## src/rtl/bram_weight_writer.sv

```systemverilog
// bram_weight_writer: latches a flat vector of NUM_ELEMS elements on start,
// writes it into a single-port BRAM from BASE_ADDR upward, and optionally
// reads the region back and compares each word against the latched copy.
//
// Handshake: start is a request that is taken on any rising edge where the
// block is in IDLE or DONE; there is no ready signal, and start is ignored
// while busy. done is a level that stays high until the next accepted start.
module bram_weight_writer #(
  parameter int NUM_ELEMS    = 8,
  parameter int W            = 8,
  parameter int ADDR_WIDTH   = 18,
  parameter int BASE_ADDR    = 0,
  parameter int VERIFY       = 1,
  parameter int READ_LATENCY = 2,
  localparam int IDX_W       = (NUM_ELEMS > 1) ? $clog2(NUM_ELEMS) : 1
) (
  input  logic                    clk,
  input  logic                    rst_n,
  input  logic                    start,
  input  logic [NUM_ELEMS*W-1:0]  data_in,
  output logic                    bram_en,
  output logic                    bram_ren,
  output logic                    bram_wen,
  output logic [ADDR_WIDTH-1:0]   bram_addr,
  output logic [W-1:0]            bram_din,
  input  logic [W-1:0]            bram_dout,
  output logic                    busy,
  output logic                    done,
  output logic                    error,
  output logic [IDX_W-1:0]        err_index
);

  typedef enum logic [1:0] {
    S_IDLE   = 2'd0,
    S_WRITE  = 2'd1,
    S_VERIFY = 2'd2,
    S_DONE   = 2'd3
  } state_t;

  localparam logic [IDX_W-1:0]      LAST_IDX = IDX_W'(NUM_ELEMS - 1);
  localparam logic [ADDR_WIDTH-1:0] BASE     = ADDR_WIDTH'(BASE_ADDR);

  state_t                  state_q;
  logic [IDX_W-1:0]        idx_q;
  logic [W-1:0]            shadow_q [NUM_ELEMS];
  logic                    bram_en_q;
  logic                    bram_ren_q;
  logic                    bram_wen_q;
  logic [ADDR_WIDTH-1:0]   bram_addr_q;
  logic [W-1:0]            bram_din_q;
  logic                    busy_q;
  logic                    done_q;
  logic                    error_q;
  logic [IDX_W-1:0]        err_index_q;

  // Read-index pipeline: one entry per issued read, aged READ_LATENCY edges.
  logic [READ_LATENCY-1:0] pipe_vld_q;
  logic [IDX_W-1:0]        pipe_idx_q [READ_LATENCY];

  logic                    rd_issue_d;
  logic [IDX_W-1:0]        rd_idx_d;
  logic                    cmp_vld;
  logic [IDX_W-1:0]        cmp_idx;
  logic                    cmp_mismatch;

  // Decide whether a read is presented at this edge and which element it is.
  always_comb begin
    rd_issue_d = 1'b0;
    rd_idx_d   = '0;
    if (state_q == S_WRITE && idx_q == LAST_IDX && VERIFY != 0) begin
      rd_issue_d = 1'b1;
      rd_idx_d   = '0;
    end else if (state_q == S_VERIFY && bram_ren_q && idx_q != LAST_IDX) begin
      rd_issue_d = 1'b1;
      rd_idx_d   = idx_q + IDX_W'(1);
    end
  end

  // Compare the word arriving now against the latched element of the same index.
  always_comb begin
    cmp_vld      = pipe_vld_q[READ_LATENCY-1];
    cmp_idx      = pipe_idx_q[READ_LATENCY-1];
    cmp_mismatch = (bram_dout != shadow_q[cmp_idx]);
  end

  // Age issued read indices so they line up with the returning data.
  always_ff @(posedge clk or negedge rst_n) begin
    if (!rst_n) begin
      pipe_vld_q <= '0;
      for (int k = 0; k < READ_LATENCY; k++) pipe_idx_q[k] <= '0;
    end else begin
      pipe_vld_q[0] <= rd_issue_d;
      pipe_idx_q[0] <= rd_idx_d;
      for (int k = 1; k < READ_LATENCY; k++) begin
        pipe_vld_q[k] <= pipe_vld_q[k-1];
        pipe_idx_q[k] <= pipe_idx_q[k-1];
      end
    end
  end

  // Main FSM: sequences writes, then reads, and registers every output.
  always_ff @(posedge clk or negedge rst_n) begin
    if (!rst_n) begin
      state_q     <= S_IDLE;
      idx_q       <= '0;
      for (int i = 0; i < NUM_ELEMS; i++) shadow_q[i] <= '0;
      bram_en_q   <= 1'b0;
      bram_ren_q  <= 1'b0;
      bram_wen_q  <= 1'b0;
      bram_addr_q <= '0;
      bram_din_q  <= '0;
      busy_q      <= 1'b0;
      done_q      <= 1'b0;
      error_q     <= 1'b0;
      err_index_q <= '0;
    end else begin
      case (state_q)
        S_IDLE, S_DONE: begin
          if (start) begin
            for (int i = 0; i < NUM_ELEMS; i++) shadow_q[i] <= data_in[i*W +: W];
            state_q     <= S_WRITE;
            idx_q       <= '0;
            bram_en_q   <= 1'b1;
            bram_wen_q  <= 1'b1;
            bram_ren_q  <= 1'b0;
            bram_addr_q <= BASE;
            bram_din_q  <= data_in[W-1:0];
            busy_q      <= 1'b1;
            done_q      <= 1'b0;
            error_q     <= 1'b0;
            err_index_q <= '0;
          end
        end
        S_WRITE: begin
          if (idx_q == LAST_IDX) begin
            if (VERIFY != 0) begin
              state_q     <= S_VERIFY;
              idx_q       <= '0;
              bram_wen_q  <= 1'b0;
              bram_ren_q  <= 1'b1;
              bram_addr_q <= BASE;
            end else begin
              state_q    <= S_DONE;
              bram_en_q  <= 1'b0;
              bram_wen_q <= 1'b0;
              busy_q     <= 1'b0;
              done_q     <= 1'b1;
            end
          end else begin
            idx_q       <= idx_q + IDX_W'(1);
            bram_addr_q <= bram_addr_q + ADDR_WIDTH'(1);
            bram_din_q  <= shadow_q[idx_q + IDX_W'(1)];
          end
        end
        S_VERIFY: begin
          // Issue side: one read per edge until the last address, then drain.
          if (bram_ren_q) begin
            if (idx_q == LAST_IDX) begin
              bram_ren_q <= 1'b0;
            end else begin
              idx_q       <= idx_q + IDX_W'(1);
              bram_addr_q <= bram_addr_q + ADDR_WIDTH'(1);
            end
          end
          // Compare side: keep only the first mismatching index.
          if (cmp_vld) begin
            if (cmp_mismatch && !error_q) begin
              error_q     <= 1'b1;
              err_index_q <= cmp_idx;
            end
            if (cmp_idx == LAST_IDX) begin
              state_q    <= S_DONE;
              bram_en_q  <= 1'b0;
              bram_ren_q <= 1'b0;
              busy_q     <= 1'b0;
              done_q     <= 1'b1;
            end
          end
        end
        default: state_q <= S_IDLE;
      endcase
    end
  end

  assign bram_en   = bram_en_q;
  assign bram_ren  = bram_ren_q;
  assign bram_wen  = bram_wen_q;
  assign bram_addr = bram_addr_q;
  assign bram_din  = bram_din_q;
  assign busy      = busy_q;
  assign done      = done_q;
  assign error     = error_q;
  assign err_index = err_index_q;

endmodule

```

## config.mk

```make
export PLATFORM = ihp-sg13g2
export DESIGN_NAME = bram_weight_writer
export DESIGN_NICKNAME = d
export VERILOG_FILES = /design/src/rtl/bram_weight_writer.sv
export SDC_FILE = /design/constraint.sdc
export NUM_CORES = 1
export LEC_CHECK = 0
export BUFFER_PORTS_ARGS = -buffer_cell sg13g2_buf_2
export CAP_MARGIN = 20
export CORE_ASPECT_RATIO = 0.5
export CORE_MARGIN = 25
export CORE_UTILIZATION = 45
export CTS_CLUSTER_SIZE = 7
export DETAILED_ROUTE_END_ITERATION = 12
export PLACE_DENSITY = 0.69
export SLEW_MARGIN = 20
export SYNTH_ARGS = -nofsm -noshare
export SYNTH_HDL_FRONTEND = slang
export SYNTH_SLANG_ARGS = --single-unit
```

## constraint.sdc

```tcl
create_clock -name clk -period 1.4 [get_ports clk]
set_input_delay 0.07 -clock clk [delete_from_list [all_inputs] [get_ports clk]]
set_output_delay 0.07 -clock clk [all_outputs]
set_load 0.05 [all_outputs]
```

-- Word-level counts from Yosys, hierarchy flattened
Cells that the tools add are included.
- word-level logic and storage cells: 109
- bits in registers: 111
- equal/unequal tests: 15
- $add $sub $neg: 2
- bitwise operators: 2
- reductions and logical operators: 17
- order comparisons: 2
- mux-type cells: 50
- operators by type and width (operator ; count):
    2-to-1 mux 18 bit ; 4
    case mux 18 bit (3 select lines) ; 1
    binary-select mux 8 bit (select 3 bit) ; 2
    2-to-1 mux 8 bit ; 6
    2-to-1 mux 3 bit ; 8
    adder 18 x 1 -> 18 bit (second input constant) ; 1
    2-to-1 mux 1 bit ; 16
    case mux 8 bit (2 select lines) ; 1
    AND reduction 4 bit ; 3
    inequality test 2 bit (second input constant) ; 5
    case mux 3 bit (3 select lines) ; 1
    AND reduction 3 bit ; 3
    greater-or-equal comparator 4 bit (second input constant) ; 2
    2-to-1 mux 2 bit ; 4
    inequality test 8 bit ; 1
    inverter 3 -> 4 bit ; 2
    case mux 1 bit (2 select lines) ; 4
    equality test 3 bit (second input constant) ; 2
    inequality test 2 x 1 -> 1 bit (second input constant) ; 3
    case mux 2 bit (3 select lines) ; 1
    case mux 3 bit (2 select lines) ; 1
    equality test 2 bit (second input constant) ; 2
    logical AND 1 bit ; 4
    AND reduction 2 bit ; 2
    other kinds (8) ; 9

-- Depth between registers and ports, before layout
Gate-level depths: netlist (run 1).
- depth in word-level cells: 9
- depth in mapped cells: 8

-- Worst setup path before layout (run 1)
No wires, ideal clock.
- path type: register to register
- start: register bram_addr_q[1], in the netlist bram_addr[1]
- end: register bram_addr_q[17], in the netlist bram_addr[17]
- setup slack: -0.208 ns
- path buffers: 1
- stages on the path, launching flop included: 8
- period minus slack after synthesis: 1.608 ns
- arrival: 1.485 ns
- cell sequence: dfrbpq_1 > and4_1 > buf_8 > nand4_1 > nor4_2 > nand4_1 > or3_1 > a21oi_2
- longest elaborated chain between the ends: 4
- elaborated cells between the ends (all ways): 5
- ends and longest elaborated chain (what ; RTL line ; RTL):
    start: declaration ; 49 ; logic [ADDR_WIDTH-1:0] bram_addr_q;
    start signal: assignment ; 151 ; bram_addr_q <= bram_addr_q + ADDR_WIDTH'(1);
    start signal: assignment ; 162 ; bram_addr_q <= bram_addr_q + ADDR_WIDTH'(1);
    adder 18 x 1 -> 18 bit * ; 151, 162 ;
    2-to-1 mux 18 bit ; 158 ; if (idx_q == LAST_IDX) begin
    2-to-1 mux 18 bit ; 157 ; if (bram_ren_q) begin
    case mux 18 bit (3 select lines) * ; 117 ; case (state_q)
Mark *: on every way between the ends. The rest lies on a longest branch, timed or not. The select of a mux whose other input is x is not followed.
A chain may end at the register's enable or synchronous reset.

-- Worst setup path after layout (run 1)
- start: register pipe_idx_q, in the netlist cmp_idx[2]
- end: register err_index_q[2], in the netlist err_index[2]
- longest elaborated chain between the ends: 8
- elaborated cells between the ends (all ways): 11
- ends and longest elaborated chain (what ; RTL line ; RTL):
    start: declaration ; 58 ; logic [IDX_W-1:0] pipe_idx_q [READ_LATENCY];
    start signal: indexed assignment ; 96 ; pipe_idx_q[k] <= pipe_idx_q[k-1];
    inverter 3 -> 4 bit (implied by the code) ; 83 ; cmp_mismatch = (bram_dout != shadow_q[cmp_idx]);
    binary-select mux 8 bit (select 3 bit) ; 83 ;
    2-to-1 mux 8 bit (implied by the code) (2 in series) ; 83 ;
    inequality test 8 bit ; 83 ;
    logical AND 1 bit ; 167 ; if (cmp_mismatch && !error_q) begin
    inequality test 2 x 1 -> 1 bit (no line) ; - ;
    AND reduction 4 bit (no line) ; - ;
    end signal: assignment ; 169 ; err_index_q <= cmp_idx;
    end: declaration ; 54 ; logic [IDX_W-1:0] err_index_q;
Several ways; a longest one is shown, not always the timed one. The select of a mux whose other input is x is not followed.

==> results by group, run 1 <==
Status
  • Result of the run: finished, violations left
  • Failing checks: fanout limit, setup timing

STA
  • Worst-case setup margin in the final layout: -92.1 ps
  • Worst Tran Pin Value: 285 ps
  • Post-route setup TNS: -269 ps
  • Min Clock Period, post-route: 1490 ps
  • Hold violation total from the final report: 0
  • Fin. max-slew vios: 0
  • Finish-stage setup viols: 3
  • Max-fanout violation count: 1
  • Final cycle utilization of the critical path: 1.07
  • Final clock skew: 3.77 ps
  • RSZ-0062 raised after global routing: yes
  • Peak clock frequency supported by timing: 670 MHz
  • Worst hold-check slack: 160 ps
  • Max transition margin: 0.886

Die
  • Die area: 0.0416 mm2
  • I/O pin total: 110
  • Chip Height: 157 um
  • Tapcells: 0
  • Width of the chip: 264 um
  • Cell Rows: 27
  • Starting utilization of the core area: 0.475
  • Floorplan Core Area: 0.0218 mm2

Routing
  • Routed WL: 22.0 mm
  • Number of nets with antenna violations after detailed routing: 0
  • Vias: 4288
  • 1st-pass router iterations: 4
  • Routed length per placed instance: 30.1 um
  • DR DRC count: 0
  • Iter 0 DRT Violations: 254
  • Via/cell ratio: 5.87

Pwr
  • Peak ir drop on the vdd network: 8.56 mV
  • Leakage power total: 628 nW
  • PwrDens: 996 mW/mm2

Placed design
  • RePlAce Congestion: 0.499
  • Placement-stage worst setup slack: -152 ps
  • Cell count after placement: 630
  • Half-perimeter wire length after detailed placement: 16.8 mm
  • Placement-stage cell area: 0.0118 mm2
  • Number of I/O port buffers: 109

Finish
  • Final #Nets: 793
  • Final Non-Filler Cells: 731
  • Fill cell instance count of the final layout: 983
  • Final design instance area without fill: 0.0138 mm2
  • Count of inserted antenna diode cells: 0
  • Fraction of final layout cells with drive strength greater than 1: 0.226
  • Area growth from synthesis to layout: 33.5%

Setup path
  • CP bufs+invs: 3
  • Required time of the critical path: 1580 ps
  • Family with the most delay on the worst path: multiplexers
  • Worst Path Class, Setup: reg -> reg
  • Critical Path Fanout Max: 8
  • Critical path capture point type: flop
  • Dominant cell type by count on the critical path: mux2_1
  • Startpoint kind of the worst setup timing path: flop
  • Endpoint arrival time on the critical path: 1680 ps
  • Slowest cell on the critical path: dfrbpq_2
  • Delay contributed by the slowest stage of the critical path: 220 ps
  • Critical-path cell list: buf_8 > buf_1 > mux2_1 > mux4_1 > xnor2_1 > nand4_1 > o21ai_1 > buf_2 > mux2_1

Logic synthesis
  • Cell types occupying the most area after synthesis: dfrbpq_1, mux2_1, mux4_1
  • Synth Warn #: 1
  • Synth top area share: 0.525
  • Avg Synthesized Cell Area: 22.5 um2
  • Synth unique cells: 28
  • Biggest area consumer among synthesized cells: dfrbpq_1
  • Cells after Synth: 461
  • Post-synth design cell area: 0.0104 mm2
  • Sequential element share of the synthesized area: 0.525
  • Main synth FF type: dfrbpq_1
  • Number of synthesized register bits: 111
  • Net count after synthesis: 536

GRT
  • Total routing usage reported by global routing: 0.0710
  • Pin count of the biggest net entering global routing: 17
  • Global route total overflow: 0
  • Number of antenna violations at the first check in global routing: 0
  • Via count of the first global-routing pass: 4669
  • Global-route wire length before repair: 33.3 mm

CTS
  • Depth of the CTS H-tree: 4
  • CTS Root Cell: buf_8
  • CTS sink count: 111
  • Total clock buffers created by CTS: 17
  • Insertion delay to the later sink of the worst-skew pair: 300 ps
  • TritonCTS clock tree: done
  • Clock Path Buffers: 2
  • Clk pin slew, worst setup/hold paths: 30 ps

Job
  • Maximum Capacitance Violations: 0

Min path
  • Path class of the lowest-slack min-delay path: in -> async
## final timing paths
check                      slack, ps                        to                    start  cells after the start
min in group clk                 160    state_q[0]$_DFFE_PN0P_                    start                      4
setup / recovery                 -90  err_index[2]$_DFFE_PN0P_     cmp_idx[2]$_DFF_PN0_                      9
max in group asynchronous        850  shadow_q[63]$_DFFE_PN0P_                    rst_n                      3
setup reg to reg                 -90  err_index[2]$_DFFE_PN0P_     cmp_idx[2]$_DFF_PN0_                      9
hold reg to reg                  200   pipe_vld_q[1]$_DFF_PN0_  pipe_vld_q[0]$_DFF_PN0_                      0
hold / removal                   160   bram_din[0]$_DFFE_PN0P_                    rst_n                      2
## report_power, final
part	total [mW]	internal [mW]	switching, mW
Clock	2.76	1.83	0.930
Combinational	4.41	2.51	1.90
Sequential	6.59	5.96	0.634
## registers in the layout, summed over array words and instances (netlist names)
name	count
cmp_idx	3
state_q	2
busy	1
bram_addr	18
bram_ren	1
bram_wen	1
idx_q	3
pipe_idx_q	3
pipe_vld_q	2
bram_din	8
shadow_q	64
err_index	3
error	1
done	1
## Yosys cell counts, types with 7 or more instances
master	instances
dfrbpq_1	111
nand4_1	7
mux4_1	25
inv_1	13
xor2_1	8
nor2_1	27
a21oi_1	22
buf_1	24
o21ai_1	25
mux2_1	102
nand2_1	20
xnor2_1	13
nand3_1	9
and2_1	13
## per-stage QoR
step / total power [mW] / utilization
2_1_floorplan: 9.60 / -
3_3_place_gp: 10.8 / 0.543
3_5_place_dp: 10.9 / 0.543
4_1_cts: 13.8 / 0.632
5_1_grt: 14.4 / 0.634
6_report: 13.8 / 0.634
## cells in the final DEF, fill, tap and decap left out, drive strengths merged, types with 8 or more instances in the layout
| cell type | count |
|---|---|
| dlygate4sd3 | 64 |
| inv | 14 |
| mux4 | 25 |
| a21oi | 23 |
| buf | 239 |
| xor2 | 8 |
| nor2 | 27 |
| and2 | 13 |
| xnor2 | 13 |
| nand2 | 20 |
| o21ai | 25 |
| mux2 | 102 |
| nand3 | 9 |
| dfrbpq | 111 |
## cells by family (layout without fill, tap and decap cells)
logic type	count (synthesis)	in the layout	synth area share
muxes	127	127	0.271
buffers and inverters	47	317	0.0387
and+or+nand+nor	100	100	0.0850
DFF	111	111	0.525
AOI/OAI and AO/OA	55	55	0.0506
xor gates and xnor gates	21	21	0.0294
## cell type report
type	instances	area, um2	share of cell area
flip-flops and latches	111	5450	0.394
multi-input cells	303	4510	0.327
repair buffers	272	2930	0.212
clock buffers	31	851	0.0616
inverters	13	70.8	0.00512
clock inverters	1	5.44	0.000394
## repair_timing
item                       4_1_cts  5_1_grt
hold buffers                    64        0
setup buffers                    0        5
hold endpoints to repair        65        0
pin swaps                        4        7
gates resized for setup          5        3
setup endpoints to repair        4       23
## routing by layer
metal   routed length [um]  vias to the layer above  GRT usage  share of wire
Metal1                   -                     2294          -              -
Metal2               12200                     1920      0.185           0.56
Metal3                9190                       74      0.108           0.42
Metal4                 556                        0          0          0.025
Metal5                   0                        -          0              0
Power figures use the tool's default switching activity.
==> inputs of run 2 (changes only) <==
Settings changed: CAP_MARGIN 20 to not set, RECOVER_POWER set to 50.
==> results by group, run 2 (synthesized netlist as in run 1, its figures left out) <==
Setup path
  • Critical path origin: cmp_idx[2]$_DFF_PN0_
  • R2r startpoint: cmp_idx[2]$_DFF_PN0_
  • Critical path capture point type: flop
  • Required time of the critical path: 1580 ps (about the same)
  • Endpoint arrival time on the critical path: 1680 ps (about the same)
  • Worst Path Class, Setup: reg -> reg
  • Startpoint kind of the worst setup timing path: flop
  • Critical Path Fanout Max: 8 (unchanged)

STA
  • Worst Tran Pin Value: 287 ps (+1.91 ps)
  • Hold violation total from the final report: 0 (unchanged)
  • Max transition margin: 0.885 (about the same)
  • Final cycle utilization of the critical path: 1.07 (+0.00276)
  • Finish-stage setup viols: 3 (unchanged)
  • Final clock skew: 3.78 ps (+0.00435 ps)
  • Max-fanout violation count: 1 (unchanged)
  • RSZ-0062 raised after global routing: yes
  • Min Clock Period, post-route: 1500 ps (+3.86 ps)
  • Worst-case setup margin in the final layout: -96.0 ps (-3.86 ps)
  • Peak clock frequency supported by timing: 668 MHz (-0.26%)
  • Fin. max-slew vios: 0 (unchanged)

Pwr
  • PwrDens: 995 mW/mm2 (about the same)
  • Leakage power total: 627 nW (about the same)
  • Peak ir drop on the vdd network: 7.07 mV (-17%)
  • Overall power after layout: 13.7 mW (-0.25%)

Die
  • Chip Height: 157 um (unchanged)
  • Floorplan Core Area: 0.0218 mm2 (unchanged)
  • I/O pin total: 110 (unchanged)
  • Cell Rows: 27 (unchanged)
  • Tapcells: 0 (unchanged)
  • Die area: 0.0416 mm2 (unchanged)
  • Starting utilization of the core area: 0.475 (unchanged)
  • Width of the chip: 264 um (unchanged)

Placed design
  • Half-perimeter wire length after detailed placement: 16.8 mm (unchanged)
  • Cell count after placement: 630 (unchanged)
  • Number of I/O port buffers: 109 (unchanged)
  • RePlAce Congestion: 0.499 (unchanged)

GRT
  • Pin count of the biggest net entering global routing: 17 (unchanged)
  • Total routing usage reported by global routing: 0.0710 (unchanged)
  • Global-route wire length before repair: 33.3 mm (unchanged)
  • Number of antenna violations at the first check in global routing: 0 (unchanged)
  • Global route total overflow: 0 (unchanged)
  • Via count of the first global-routing pass: 4669 (unchanged)

Routing
  • DR DRC count: 0 (unchanged)
  • Number of nets with antenna violations after detailed routing: 0 (unchanged)
  • Routed wl Metal3: 9.14 mm (-0.61%)
  • Vias: 4307 (+0.44%)
  • Routed WL: 22.0 mm (+0.13%)
  • Via/cell ratio: 5.89 (+0.44%)
  • Metal4 routed WL: 588 um (+5.8%)
  • 1st-pass router iterations: 4 (unchanged)
  • Wire length on Metal2: 12.3 mm (+0.19%)
  • Routed length per placed instance: 30.1 um (+0.13%)
  • Iter 0 DRT Violations: 245 (-3.5%)

CTS
  • CTS Root Cell: buf_8
  • Depth of the CTS H-tree: 4 (unchanged)
  • Total clock buffers created by CTS: 17 (unchanged)
  • Clock Path Buffers: 2 (unchanged)
  • Insertion delay to the later sink of the worst-skew pair: 300 ps (about the same)
  • Clk pin slew, worst setup/hold paths: 30 ps (about the same)
  • CTS sink count: 111 (unchanged)
  • TritonCTS clock tree: done

Job
  • Maximum Capacitance Violations: 0 (unchanged)

Finish
  • Register name with the most flops: shadow_q
  • Count of inserted antenna diode cells: 0 (unchanged)
  • Commonest non-fill, non-tap cell in the layout: buf_2
  • Final #Nets: 793 (unchanged)
  • Area growth from synthesis to layout: 33.3%
  • Fraction of final layout cells with drive strength greater than 1: 0.208 (-0.0178)
  • Final Non-Filler Cells: 731 (unchanged)
  • Commonest non-fill, non-tap cells in the layout: buf_2, dfrbpq_1, mux2_1, buf_1, dlygate4sd3_1
  • Flip-flop count of the largest register, all copies and words added: 64 (unchanged)

Status
  • Failing checks: fanout limit, setup timing
  • Result of the run: finished, violations left

Min path
  • Path class of the lowest-slack min-delay path: in -> reg
  • Hold path startpoint: start
==> run 2: where the power goes <==
part           total (mW)  internal (mW)  switching (mW)
Sequential           6.59           5.96           0.632
Clock                2.75           1.83           0.926
Combinational        4.38           2.49            1.89
Total                13.7           10.3            3.45
==> run 2: timing repair <==
item	4_1_cts	5_1_grt
endpoints found under the setup margin	4	23
hold buffers	64	0
setup buffers	0	5
cloned	0	0
endpoints found under the hold margin	65	0
resized for setup	5	3
pin swaps	4	7
==> run 2: through the flow <==
step	hold WS, ps	cell area, um2	setup slack [ps]	TNS (ps)	utilization
after floorplan	167	10500	-139	-252	-
after global placement	186	11800	-142	-446	0.543
after detailed placement	189	11800	-152	-485	0.543
after CTS	132	13800	-89.1	-250	0.632
after global routing	175	13800	-154	-520	0.633
final	163	13800	-96.0	-281	0.633
==> run 2: final timing paths <==
kind	endpoint	slack, ps	cells past startpoint
max in group asynchronous	bram_addr[4]$_DFFE_PN0P_	720	3
worst min-delay path	state_q[0]$_DFFE_PN0P_	160	4
worst max register to register	err_index[2]$_DFFE_PN0P_	-100	9
worst max-delay path	err_index[2]$_DFFE_PN0P_	-100	9
min in group asynchronous	bram_din[0]$_DFFE_PN0P_	240	2
worst min register to register	pipe_vld_q[1]$_DFF_PN0_	200	0
==> run 2: cell type report <==
cell class	instances	area, um2
fill	988	8010
sequential	111	5450
multi-input combinational	303	4510
timing repair buffer	272	2910
clock buffer	31	851
inverter	13	70.8
clock inverter	1	5.44
==> run 2: critical path, stage by stage (launching register included) <==
cell,delay (ps)
dfrbpq_2,220
buf_8,100
buf_1,80
mux2_1,170
mux4_1,200
xnor2_1,70
nand4_1,140
o21ai_1,120
buf_2,110
mux2_1,160
==> run 2: layer usage <==
metal   global-route usage  share of wire  vias up
Metal2               0.185           0.56     1928
Metal1                   -              -     2296
Metal4                   0          0.027        2
Metal3               0.108           0.41       81
Metal5                   0         0.0013        -
==> inputs of run 3 (changes only) <==
Settings changed: ABC_AREA set to 1.
==> results by group, run 3 <==
Status
  • Result of the run: finished, violations left
  • Failing checks: fanout limit, setup timing

Finish
  • Register name with the most flops: shadow_q
  • Commonest non-fill, non-tap cell in the layout: buf_2
  • Count of inserted antenna diode cells: 0 (unchanged)
  • Fraction of final layout cells with drive strength greater than 1: 0.203 (-0.00466)
  • Fraction of the core area covered by cells at the end of the flow: 0.644 (+0.0112)
  • Flip-flop count of the largest register, all copies and words added: 64 (unchanged)
  • Commonest non-fill, non-tap cells in the layout: buf_2, dfrbpq_1, buf_1, nand2_1
  • Final #Nets: 977 (+23%)
  • Area growth from synthesis to layout: 36.8%

Routing
  • Routed length per placed instance: 27.4 um (-8.9%)
  • Metal4 routed WL: 1.01 mm (+71%)
  • Vias: 5473 (+27%)
  • Number of nets with antenna violations after detailed routing: 0 (unchanged)
  • Routed WL: 25.1 mm (+14%)
  • Routed wl Metal3: 10.3 mm (+13%)
  • Iter 0 DRT Violations: 454 (+85%)
  • Wire length on Metal2: 13.7 mm (+12%)
  • DR DRC count: 0 (unchanged)
  • Via/cell ratio: 5.98 (+1.5%)
  • 1st-pass router iterations: 5 (+1)

Min path
  • Path class of the lowest-slack min-delay path: in -> reg
  • Min-Delay Endpoint: state_q[1]$_DFFE_PN0P_
  • Hold path startpoint: start
  • Hold path cells: 4 (unchanged)

CTS
  • TritonCTS clock tree: done
  • Total clock buffers created by CTS: 17 (unchanged)
  • CTS Root Cell: buf_8
  • Insertion delay to the later sink of the worst-skew pair: 300 ps (about the same)
  • Depth of the CTS H-tree: 4 (unchanged)
  • Clock Path Buffers: 2 (unchanged)
  • Clk pin slew, worst setup/hold paths: 30 ps (about the same)
  • CTS sink count: 111 (unchanged)

GRT
  • Number of antenna violations at the first check in global routing: 0 (unchanged)
  • Global route total overflow: 0 (unchanged)
  • Global-route wire length before repair: 38.0 mm (+14%)
  • Total routing usage reported by global routing: 0.0810 (+0.00998)
  • Via count of the first global-routing pass: 5593 (+20%)
  • Pin count of the biggest net entering global routing: 17 (unchanged)

STA
  • Fin. max-slew vios: 0 (unchanged)
  • Worst hold-check slack: 131 ps (-31.5 ps)
  • Worst-case setup margin in the final layout: -8.80 ps (+87.2 ps)
  • Min Clock Period, post-route: 1410 ps (-87.2 ps)
  • Worst Tran Pin Value: 301 ps (+13.9 ps)
  • RSZ-0062 raised after global routing: yes
  • Peak clock frequency supported by timing: 710 MHz (+6.2%)
  • Hold violation total from the final report: 0 (unchanged)
  • Final clock skew: 4.30 ps (+0.527 ps)
  • Finish-stage setup viols: 2 (-1)
  • Max-fanout violation count: 1 (unchanged)
  • Final cycle utilization of the critical path: 1.01 (-0.0623)
  • Post-route setup TNS: -16.0 ps (+265 ps)
  • Max transition margin: 0.880 (-0.00556)

Die
  • Cell Rows: 27 (unchanged)
  • Floorplan Core Area: 0.0217 mm2 (-0.67%)
  • I/O pin total: 110 (unchanged)
  • Starting utilization of the core area: 0.471 (-0.00415)
  • Tapcells: 0 (unchanged)
  • Chip Height: 156 um (-0.53%)
  • Die area: 0.0411 mm2 (-1.2%)
  • Width of the chip: 263 um (-0.63%)

Logic synthesis
  • Synth Warn #: 1 (unchanged)
  • Synth unique cells: 25 (-11%)
  • Main synth FF type: dfrbpq_1
  • Most used standard cells in the synthesized netlist: dfrbpq_1, nand2_1, inv_1
  • Synth top area share: 0.534 (+0.00829)
  • Cell types occupying the most area after synthesis: dfrbpq_1, mux2_1, nand2_1
  • Most frequently used cell type in the post-synthesis netlist: dfrbpq_1
  • Net count after synthesis: 716 (+34%)
  • Biggest area consumer among synthesized cells: dfrbpq_1
  • Avg Synthesized Cell Area: 15.9 um2 (-29%)
  • Post-synth design cell area: 0.0102 mm2 (-1.5%)
  • Sequential element share of the synthesized area: 0.534 (+0.00829)
  • Number of synthesized register bits: 111 (unchanged)
  • Cells after Synth: 641 (+39%)

Job
  • Maximum Capacitance Violations: 0 (unchanged)

Pwr
  • Leakage power total: 591 nW (-5.9%)
  • PwrDens: 985 mW/mm2 (-0.99%)
  • Peak ir drop on the vdd network: 19.5 mV (+180%)
  • Overall power after layout: 13.7 mW (about the same)

Setup path
  • Required time of the critical path: 1590 ps (about the same)
  • CP bufs+invs: 1 (-2)
  • Critical Path Fanout Max: 5 (-3)
  • Critical-path cell list: nand2_2 > nor3_2 > nand4_1 > buf_2 > nor2_2 > nand4_1 > nor3_2 > nand2_2 > nor2b_2 > nand3_1 > nor2b_1
  • Family with the most delay on the worst path: simple AND/OR/NAND/NOR gates
  • Endpoint arrival time on the critical path: 1600 ps (-80 ps)
  • Slowest cell on the critical path: dfrbpq_2
  • R2r startpoint: bram_addr[0]$_DFFE_PN0P_
  • Delay contributed by the slowest stage of the critical path: 190 ps (-30 ps)
  • Critical path capture point type: flop
  • R2r setup slk: -9 ps (+90 ps)
  • Startpoint kind of the worst setup timing path: flop
  • Depth of the worst register-to-register path: 11 (+2)
  • Worst Path Class, Setup: reg -> reg
  • R2R Path End: bram_addr[17]$_DFFE_PN0P_

Placed design
  • Number of I/O port buffers: 109 (unchanged)
  • Half-perimeter wire length after detailed placement: 18.6 mm (+10%)
  • RePlAce Congestion: 0.503 (+0.62%)
## run 3: cell types whose count changed after synthesis, sizes merged, moves of 14 or more
cell    change
a21oi      +35
a22oi      +32
inv        +56
mux2       -64
mux4       -25
nand2      +69
nand2b     +14
nand3      +45
nor2       +37
## run 3: worst max-delay path by stage
stage | cells after the start | slack, ps | from | endpoint
detailed placement | 15 | -9 | cmp_idx[2]$_DFF_PN0_ | err_index[2]$_DFFE_PN0P_
CTS | 16 | 1 | cmp_idx[2]$_DFF_PN0_ | error$_DFFE_PN0P_
global route | 12 | -110 | state_q[1]$_DFFE_PN0P_ | bram_addr[17]$_DFFE_PN0P_
floorplan | 10 | -120 | bram_addr[1]$_DFFE_PN0P_ | bram_addr[17]$_DFFE_PN0P_
finish | 11 | -9 | bram_addr[0]$_DFFE_PN0P_ | bram_addr[17]$_DFFE_PN0P_
global placement | 16 | 30 | cmp_idx[0]$_DFF_PN0_ | err_index[2]$_DFFE_PN0P_
## run 3: cell families (layout without fill, tap and decap cells)
logic type,after synthesis,after routing,share of synthesized area
XOR/XNOR,8,8,0.0114
AND/OR/NAND/NOR,251,251,0.202
AO/OA/AOI/OAI,132,132,0.125
multiplexers,38,38,0.0677
flip-flops,111,111,0.534
buffers and inverters,101,375,0.0602
## run 3: layout make-up
type / count / area [um2]
flip-flops and latches: 111 / 5450
fillers: 1066 / 7710
repair buffers: 274 / 3060
clock inverters: 1 / 5.44
inverters: 69 / 388
multi-input cells: 429 / 4190
clock buffers: 31 / 851
## run 3: what timing repair did
item                                   in CTS  in global routing
pin swaps                                   0                 22
resized for setup                           8                 29
hold buffers                               65                  0
setup endpoints to repair                   4                 20
setup buffers                               0                  7
endpoints found under the hold margin      68                  0
## run 3: metal layers
metal / vias up / GRT usage / part of all wire
Metal1: 2780 / - / -
Metal2: 2487 / 0.209 / 0.55
Metal3: 196 / 0.125 / 0.41
Metal4: 10 / 0.000539 / 0.040
Metal5: - / 0 / 0.0031
## run 3: where the power goes
part	switching, mW	internal [mW]	total (mW)
Combinational	2.56	1.86	4.42
Sequential	0.571	5.98	6.55
Clock	0.936	1.83	2.76
Total	4.07	9.67	13.7
## run 3: stage by stage
stage,cells,instance area (um2),worst slack [ps]
after global routing,915,13900,-108
after detailed placement,811,11800,-8.52
after global placement,811,11800,33.0
after CTS,908,13800,1.16
after floorplan,641,10200,-120
final,915,13900,-8.80
## run 3: tightest hold or removal path: stages
cell and delay, ps:
buf_2 60, nand2_1 90, inv_1 90, a21oi_1 50
